**src/rtl/imem_loader.sv**
```systemverilog
// imem_loader: assembles a big-endian byte stream into 32-bit words and writes them into CPU instruction memory.
// Define IMEM_LOADER_CHECKSUM_EN to require a trailing modulo-256 sum byte before the CPU is released.
module imem_loader #(
    parameter int MAX_WORDS   = 256,
    parameter int HOLD_CYCLES = 2
) (
    input  logic        clk,
    input  logic        rst,
    input  logic        start,
    input  logic [15:0] load_words,
    input  logic        byte_valid,
    input  logic [7:0]  byte_data,
    output logic        byte_ready,
    output logic        initialize,
    output logic [31:0] instruction_initialize_data,
    output logic [31:0] instruction_initialize_address,
    output logic        cpu_rst,
    output logic        done,
    output logic        error
);
    // state   | meaning
    // IDLE    | waiting for start, CPU held in reset
    // COLLECT | accepting the four bytes of the next word
    // WRITE   | driving one word into instruction memory for HOLD_CYCLES clocks
    // CHECK   | all words written; optional checksum byte
    // DONE    | load complete, CPU released
    // ERR     | load rejected, CPU held in reset
    typedef enum logic [2:0] {
        S_IDLE, S_COLLECT, S_WRITE, S_CHECK, S_DONE, S_ERR
    } state_t;

    localparam logic [16:0] MAX_LEN   = 17'(MAX_WORDS);
    localparam logic [3:0]  HOLD_LAST = 4'(HOLD_CYCLES - 1);

    state_t      state_q, state_d;
    logic [31:0] word_q, word_d;
    logic [31:0] addr_q, addr_d;
    logic [1:0]  byte_cnt_q, byte_cnt_d;
    logic [15:0] words_q, words_d;
    logic [15:0] len_q, len_d;
    logic [3:0]  hold_q, hold_d;
    logic        len_ok;
`ifdef IMEM_LOADER_CHECKSUM_EN
    logic [7:0]  sum_q, sum_d;
`endif

    assign len_ok = (load_words != 16'd0) && ({1'b0, load_words} <= MAX_LEN);

`ifdef IMEM_LOADER_CHECKSUM_EN
    assign byte_ready = (state_q == S_COLLECT) || (state_q == S_CHECK);
`else
    assign byte_ready = (state_q == S_COLLECT);
`endif
    assign initialize = (state_q == S_WRITE);
    assign cpu_rst    = (state_q != S_DONE);
    assign done       = (state_q == S_DONE);
    assign error      = (state_q == S_ERR);
    assign instruction_initialize_data    = word_q;
    assign instruction_initialize_address = addr_q;

    always_comb begin
        state_d    = state_q;
        word_d     = word_q;
        addr_d     = addr_q;
        byte_cnt_d = byte_cnt_q;
        words_d    = words_q;
        len_d      = len_q;
        hold_d     = hold_q;
`ifdef IMEM_LOADER_CHECKSUM_EN
        sum_d      = sum_q;
`endif
        case (state_q)
            S_IDLE, S_DONE, S_ERR: begin
                if (start) begin
                    if (len_ok) begin
                        state_d    = S_COLLECT;
                        addr_d     = 32'd0;
                        byte_cnt_d = 2'd0;
                        words_d    = 16'd0;
                        len_d      = load_words;
`ifdef IMEM_LOADER_CHECKSUM_EN
                        sum_d      = 8'd0;
`endif
                    end else begin
                        state_d = S_ERR;
                    end
                end
            end
            S_COLLECT: begin
                if (byte_valid) begin
                    word_d     = {word_q[23:0], byte_data};
                    byte_cnt_d = byte_cnt_q + 2'd1;
`ifdef IMEM_LOADER_CHECKSUM_EN
                    sum_d      = sum_q + byte_data;
`endif
                    if (byte_cnt_q == 2'd3) begin
                        state_d = S_WRITE;
                        hold_d  = HOLD_LAST;
                    end
                end
            end
            S_WRITE: begin
                if (hold_q == 4'd0) begin
                    addr_d  = addr_q + 32'd4;
                    words_d = words_q + 16'd1;
                    state_d = (words_q + 16'd1 == len_q) ? S_CHECK : S_COLLECT;
                end else begin
                    hold_d = hold_q - 4'd1;
                end
            end
            S_CHECK: begin
`ifdef IMEM_LOADER_CHECKSUM_EN
                if (byte_valid) begin
                    state_d = (byte_data == sum_q) ? S_DONE : S_ERR;
                end
`else
                state_d = S_DONE;
`endif
            end
            default: state_d = S_IDLE;
        endcase
    end

    always_ff @(posedge clk or negedge rst) begin
        if (!rst) begin
            state_q    <= S_IDLE;
            word_q     <= 32'd0;
            addr_q     <= 32'd0;
            byte_cnt_q <= 2'd0;
            words_q    <= 16'd0;
            len_q      <= 16'd0;
            hold_q     <= 4'd0;
`ifdef IMEM_LOADER_CHECKSUM_EN
            sum_q      <= 8'd0;
`endif
        end else begin
            state_q    <= state_d;
            word_q     <= word_d;
            addr_q     <= addr_d;
            byte_cnt_q <= byte_cnt_d;
            words_q    <= words_d;
            len_q      <= len_d;
            hold_q     <= hold_d;
`ifdef IMEM_LOADER_CHECKSUM_EN
            sum_q      <= sum_d;
`endif
        end
    end
endmodule

```
**config.mk**
```make
export PLATFORM = ihp-sg13g2
export DESIGN_NAME = imem_loader
export DESIGN_NICKNAME = d
export VERILOG_FILES = /design/src/rtl/imem_loader.sv
export SDC_FILE = /design/constraint.sdc
export NUM_CORES = 1
export LEC_CHECK = 0
export ABC_AREA = 1
export BUFFER_PORTS_ARGS = -buffer_cell sg13g2_buf_2
export CAP_MARGIN = 20
export CORE_ASPECT_RATIO = 0.75
export CORE_MARGIN = 20
export CORE_UTILIZATION = 30
export DETAILED_ROUTE_END_ITERATION = 8
export GPL_ROUTABILITY_DRIVEN = 0
export GPL_TIMING_DRIVEN = 0
export PLACE_DENSITY = 0.57
export SYNTH_ARGS = -nofsm -noshare
export SYNTH_HDL_FRONTEND = slang
export SYNTH_SLANG_ARGS = --single-unit
```
**constraint.sdc**
```tcl
create_clock -name clk -period 2.54 [get_ports clk]
set_input_delay 0.127 -clock clk [delete_from_list [all_inputs] [get_ports clk]]
set_output_delay 0.127 -clock clk [all_outputs]
set_load 0.01 [all_outputs]
```
==> impl_metrics.env, run 1 <==
export IMPL_tightest_slew_ns=0.5885
export IMPL_crit_top_cell="buf_1"
export IMPL_critPathBufInv=11
export IMPL_rr_worst_depth=18
export IMPL_ys_flop_type="dfrbpq_1"
export IMPL_final_antenna_net_count=0
export IMPL_status="finished with violations"
export IMPL_synth_top_area_frac=0.5561
export IMPL_drtPass1Iterations=4
export IMPL_hold_viol=0
export IMPL_clock_root_buffer="buf_8"
export IMPL_metal4_wirelength_microns=106
export IMPL_synth_area_leaders="dfrbpq_1 56%, nand2_1 7.7%, inv_1 5.0%, o21ai_1 5.0%, mux2_1 4.6%"
export IMPL_rsz0062_at_grt="false"
export IMPL_cts_clk_slew_worst_paths_ns=0.03
export IMPL_irDropWorstVdd_v=0.01515
export IMPL_grt_overflow=0
export IMPL_post_route_period_util=0.8789
export IMPL_wl_per_cell_microns=24.78
export IMPL_maxCapViolations=0
export IMPL_grt_max_degree=17
export IMPL_start_util=0.3068
export IMPL_drive_gt1_frac=0.1887
export IMPL_numCtsBuffers=17
export IMPL_clockBufferDepth=2
export IMPL_setup_tns_ns=0
export IMPL_fmaxAchievable_mhz=448.0
export IMPL_die_h_microns=190.6
export IMPL_synth_top_area_cell="dfrbpq_1"
export IMPL_die_w_microns=240.8
export IMPL_cts_setup_buffers=0
export IMPL_drv_fanout=1
export IMPL_core_area_sq_um=29580
export IMPL_ys_seq_area_frac=0.5561
export IMPL_die_area_sq_um=45900
export IMPL_grt_pass1_wl_microns=26730
export IMPL_fin_worst_skew_ns=0.009624
export IMPL_p_leak_nw=1225
export IMPL_syn_instance_count=558
export IMPL_crit_slowest_cell="buf_1"
export IMPL_slew_limit_headroom=0.7653
export IMPL_htreeDepth=4
export IMPL_hpwl_microns=13980
export IMPL_antenna_found_initial=0
export IMPL_holdWs_ns=0.02679
export IMPL_failed_checks="max-fanout violations"
export IMPL_nets=731
export IMPL_synth_distinct_cells=29
export IMPL_ys_warnings_count=1
export IMPL_rows=39
export IMPL_ioPinCount=97
export IMPL_finalSetupViolations=0
export IMPL_worstSetupEndpointType="flip-flop"
export IMPL_cts_tree="built"
export IMPL_cpLargestDelayFamily="buffers and inverters"
export IMPL_area_growth_pct=20.82
export IMPL_required_ns=2.68
export IMPL_fin_util=0.3706
export IMPL_cp_max_fo=8
export IMPL_vias_per_cell=5.544
export IMPL_gr_usage_all_layers=0.05075
export IMPL_path_depth=18
export IMPL_synth_cell_area_sq_um=9074
export IMPL_hold_buffers=0
export IMPL_grt_pass1_vias=4162
export IMPL_total_power_mw=5.813
export IMPL_synth_seq_cells=103
export IMPL_dr_first_iter_drc_count=122
export IMPL_port_buffers=94
export IMPL_powerDensity_nw_per_um2=530.3
export IMPL_via_count=3936
export IMPL_antenna_cells=0
export IMPL_wl_metal2_microns=8766
export IMPL_taps=0
export IMPL_critPathKind="flip-flop to flip-flop"
export IMPL_drc=0
export IMPL_cp_arrival_ns=2.37
export IMPL_route_metal3_wl_microns=8717
export IMPL_cts_sinks=103
export IMPL_synth_most_common_cell="dfrbpq_1"
export IMPL_slowest_delay_ns=0.19
export IMPL_min_path_type="input port to flip-flop"
export IMPL_cp_start_kind="flip-flop"
export IMPL_yosys_top_cells_count="103 x dfrbpq_1, 96 x nand2_1, 84 x inv_1, 50 x o21ai_1, 49 x nor2_1"
export IMPL_holdPathStages=2
export IMPL_clk_latency_ns=0.30
export IMPL_nFillCells=1885
export IMPL_post_cts_resized=0
export IMPL_drv_slew=0
export IMPL_crit_path_cell_trace="buf_2 -> nand3_1 -> buf_1 -> a21oi_2 -> a21oi_2 -> inv_2 -> nor2_1 -> buf_4 -> inv_4 -> buf_1 -> nand2_2 -> inv_2 -> buf_1 -> buf_1 -> buf_1 -> buf_2 -> nand2_1 -> o21ai_1"
export IMPL_syn_avg_cell_area_sq_um=16.26
export IMPL_wirelength_microns=17590
export IMPL_period_minus_slack_ns=2.232
## through the flow
step           cells  setup WS [ns]  cell area (sq um)
6_report         710         0.3077              10960
5_1_grt          710        0.01896              10960
4_1_cts          710         0.1662              10960
3_5_place_dp     684         0.2327              10160
3_3_place_gp     653         0.4069               9934
2_1_floorplan    559         0.7630               9081
## worst paths after layout
check | from | to | slack [ns]
worst min-delay path | byte_data[0] | instruction_initialize_data[0]$_DFFE_PN0P_ | 0.03
worst min register to register | hold_q[3]$_DFFE_PN0P_ | hold_q[3]$_DFFE_PN0P_ | 0.28
min in group asynchronous | rst | words_q[10]$_DFFE_PN0P_ | 0.21
max in group asynchronous | rst | instruction_initialize_data[13]$_DFFE_PN0P_ | 1.75
worst max-delay path | state_q[1]$_DFFE_PN0P_ | words_q[15]$_DFFE_PN0P_ | 0.31
worst max register to register | state_q[1]$_DFFE_PN0P_ | words_q[15]$_DFFE_PN0P_ | 0.31
## cell usage in the layout, fill, tap and decap left out, types with 5 or more instances in the layout
cell | synthesis | routed
dfrbpq_1 | 103 | 103
nand4_1 | 8 | 8
o21ai_1 | 50 | 50
inv_1 | 84 | 93
mux2_1 | 23 | 23
buf_1 | 17 | 47
buf_2 | 1 | 96
nand2b_1 | 8 | 8
a221oi_1 | 5 | 5
nor2_2 | 4 | 5
nand3_1 | 33 | 33
xnor2_1 | 15 | 15
nor2_1 | 49 | 48
a21oi_1 | 17 | 17
nand2_1 | 96 | 96
buf_16 | 2 | 18
nor3_1 | 15 | 15
## routing by layer
layer / share of wire / vias to the layer above / global-route usage
Metal1: - / 2169 / -
Metal2: 0.50 / 1751 / 0.1107
Metal3: 0.50 / 16 / 0.09378
Metal4: 0.0060 / 0 / 0
Metal5: 0 / - / 0
## power breakdown
| part | switching (mW) | total [mW] | internal, mW |
|---|---|---|---|
| registers | 0.219 | 3.09 | 2.87 |
| clock network | 0.480 | 1.43 | 0.952 |
| logic | 0.684 | 1.29 | 0.604 |
| total | 1.38 | 5.81 | 4.43 |
## area by class of cell
type / count / area (sq um) / area share
sequential: 103 / 5046 / 0.4603
multi-input combinational: 346 / 3304 / 0.3014
tie: 2 / 14.52 / 0.001324
buffer: 21 / 237.7 / 0.02168
timing repair buffer: 125 / 1080 / 0.09848
clock inverter: 9 / 48.99 / 0.004469
inverter: 87 / 482.6 / 0.04403
clock buffer: 17 / 749.3 / 0.06835
## flip-flops by register name (all words and copies together), names as in the netlist
name	cells
byte_cnt_q	2
hold_q	4
instruction_initialize_address	30
instruction_initialize_data	32
len_q	16
state_q	3
words_q	16
## cell families after synthesis
| group | Yosys count | share of synthesized area |
|---|---|---|
| buffers and inverters | 108 | 0.07939 |
| AO/OA/AOI/OAI | 78 | 0.08337 |
| other | 1 | 0.0007999 |
| AND/OR/NAND/NOR | 226 | 0.2040 |
| multiplexers | 23 | 0.04599 |
| flip-flops | 103 | 0.5561 |
| XOR/XNOR | 19 | 0.03039 |
No activity file was read; power rests on OpenSTA's default activity.
==> run 2: changes to the inputs <==
Settings changed: BUFFER_PORTS_ARGS -buffer_cell sg13g2_buf_2 to not set, DONT_BUFFER_PORTS set to 1, PLACE_DENSITY 0.57 to 0.53.
==> run 2 against run 1 <==
  * The flow finishes with violations (negative hold slack, max-fanout violations)
  * Largest power group unchanged
  * Register-to-register slack improved by 0.05 ns
  * Non-clock buffer count down 81
  * Global-route usage hardly changed
  * Hold slack worse by 0.075 ns
  * Largest cell class unchanged
  * Routed wire length shrank 0.20%
  * Sequential cell count did not move
  * Die area did not move
  * Clock skew decreased by 0.0068 ns
  * First-iteration DRC count rose by 2.5%
  * Sequential power grew 4%
==> impl_metrics.env, run 2 (synthesis gave the netlist of run 1 again) <==
export IMPL_antenna_cells=0
export IMPL_fin_util=0.3506
export IMPL_fin_cells=629
export IMPL_clockBufferDepth=2
export IMPL_cts_clk_slew_worst_paths_ns=0.03
export IMPL_antenna_found_initial=0
export IMPL_final_antenna_net_count=0
export IMPL_wirelength_microns=17560
export IMPL_via_count=3801
export IMPL_port_buffers=0
export IMPL_clock_root_buffer="buf_8"
export IMPL_cp_arrival_ns=2.34
export IMPL_worstSetupEndpointType="flip-flop"
export IMPL_finalSetupViolations=0
export IMPL_grt_pass1_vias=3971
export IMPL_htreeDepth=4
export IMPL_fmaxAchievable_mhz=458.5
export IMPL_clk_latency_ns=0.29
export IMPL_dr_first_iter_drc_count=125
export IMPL_gr_usage_all_layers=0.05033
export IMPL_required_ns=2.70
export IMPL_hold_viol=49
export IMPL_fin_worst_skew_ns=0.002872
export IMPL_final_common_cell="dfrbpq_1"
export IMPL_grt_overflow=0
export IMPL_setup_tns_ns=0
export IMPL_holdWs_ns=-0.04783
export IMPL_drive_gt1_frac=0.06359
export IMPL_cts_sinks=103
export IMPL_wl_metal2_microns=9280
export IMPL_rsz0062_at_grt="false"
export IMPL_period_minus_slack_ns=2.181
export IMPL_grt_max_degree=55
export IMPL_numCtsBuffers=17
export IMPL_powerDensity_nw_per_um2=541.4
export IMPL_p_leak_nw=1260
export IMPL_status="finished with violations"
export IMPL_die_w_microns=240.8
export IMPL_slew_limit_headroom=0.7599
export IMPL_largest_reg_flops=32
export IMPL_tightest_slew_ns=0.6021
export IMPL_nFillCells=1883
export IMPL_cp_start_kind="flip-flop"
export IMPL_post_route_period_util=0.8587
export IMPL_min_path_type="input port to async pin"
export IMPL_route_metal3_wl_microns=8004
export IMPL_wl_per_cell_microns=27.91
export IMPL_die_h_microns=190.6
export IMPL_core_area_sq_um=29580
export IMPL_area_growth_pct=14.30
export IMPL_placedCellCount=573
export IMPL_nets=650
export IMPL_cp_max_fo=8
export IMPL_start_util=0.3068
export IMPL_vias_per_cell=6.043
export IMPL_metal4_wirelength_microns=268
export IMPL_drv_slew=0
export IMPL_taps=0
export IMPL_ioPinCount=97
export IMPL_irDropWorstVdd_v=0.006057
export IMPL_hpwl_microns=13040
export IMPL_drc=0
export IMPL_drtPass1Iterations=4
export IMPL_drv_fanout=1
export IMPL_critPathKind="flip-flop to flip-flop"
export IMPL_final_cell_mix="103 x dfrbpq_1, 96 x nand2_1, 93 x inv_1"
export IMPL_maxCapViolations=0
export IMPL_grt_pass1_wl_microns=26930
export IMPL_die_area_sq_um=45900
export IMPL_rows=39
export IMPL_failed_checks="negative hold slack, max-fanout violations"
export IMPL_cts_tree="built"
## run 2: final timing paths
check                                            from                                             to  slack [ns]  depth (start not counted)
max in group asynchronous                         rst     instruction_initialize_data[6]$_DFFE_PN0P_        1.39                          5
worst min-delay path                              rst  instruction_initialize_address[5]$_DFFE_PN0P_       -0.05                          0
worst min register to register  len_q[12]$_DFFE_PN0P_                          len_q[12]$_DFFE_PN0P_        0.28                          2
worst max register to register  hold_q[1]$_DFFE_PN0P_  instruction_initialize_address[9]$_DFFE_PN0P_        0.36                         21
worst max-delay path            hold_q[1]$_DFFE_PN0P_  instruction_initialize_address[9]$_DFFE_PN0P_        0.36                         21
min in group clk                                start                         state_q[0]$_DFFE_PN0P_        0.08                          4
## run 2: routing by layer
layer | share of wire | track usage | vias to the layer above
Metal2 | 0.53 | 0.1190 | 1734
Metal5 | 0.00017 | 0 | -
Metal1 | - | - | 2010
Metal3 | 0.46 | 0.08584 | 55
Metal4 | 0.015 | 0 | 2
## run 2: critical path, stage by stage (launching register included)
cell	delay (ns)
dfrbpq_1	0.18
nor2_1	0.06
inv_1	0.06
nor2_1	0.14
a21oi_2	0.13
a21oi_2	0.11
inv_2	0.05
nor2_1	0.07
buf_4	0.14
inv_4	0.04
buf_2	0.13
nand2_2	0.08
inv_2	0.08
nor2_2	0.07
nand2_1	0.10
nor2_1	0.13
nand2_1	0.09
nor2b_1	0.13
nand2_1	0.07
inv_1	0.05
nor2_1	0.04
nor3_1	0.08
## run 2: layout make-up
class	instances	area (sq um)	share of cell area
Sequential cell	103	5046	0.4865
Buffer	20	230.4	0.02222
Timing Repair Buffer	45	499.0	0.04811
Clock inverter	9	48.99	0.004724
Clock buffer	17	749.3	0.07225
Tie cell	2	14.52	0.001400
Inverter	87	482.6	0.04654
Multi-Input combinational cell	346	3300	0.3182
## run 2: report_power, final
group	internal [mW]	total, mW	switching, mW
clock	0.953	1.43	0.480
sequential	2.88	3.21	0.339
combinational	0.449	0.966	0.516
## run 2: repair_timing
item / 4_1_cts / 5_1_grt
endpoints found under the hold margin: 71 / 0
setup buffers: 0 / 3
gates resized for setup: 0 / 1
setup endpoints to repair: 0 / 9
hold buffers: 18 / 0
## run 2: through the flow
stage | power [mW] | area [sq um] | hold slack (ns) | worst slack (ns)
floorplan | 3.890 | 9081 | 0.2240 | 0.7630
global placement | 4.135 | 9081 | 0.2573 | 0.4281
detailed placement | 4.178 | 9183 | 0.2496 | 0.1920
CTS | 5.658 | 10270 | 0.003205 | 0.1727
global route | 5.885 | 10370 | 0.01531 | 0.01537
finish | 5.615 | 10370 | -0.04783 | 0.3589
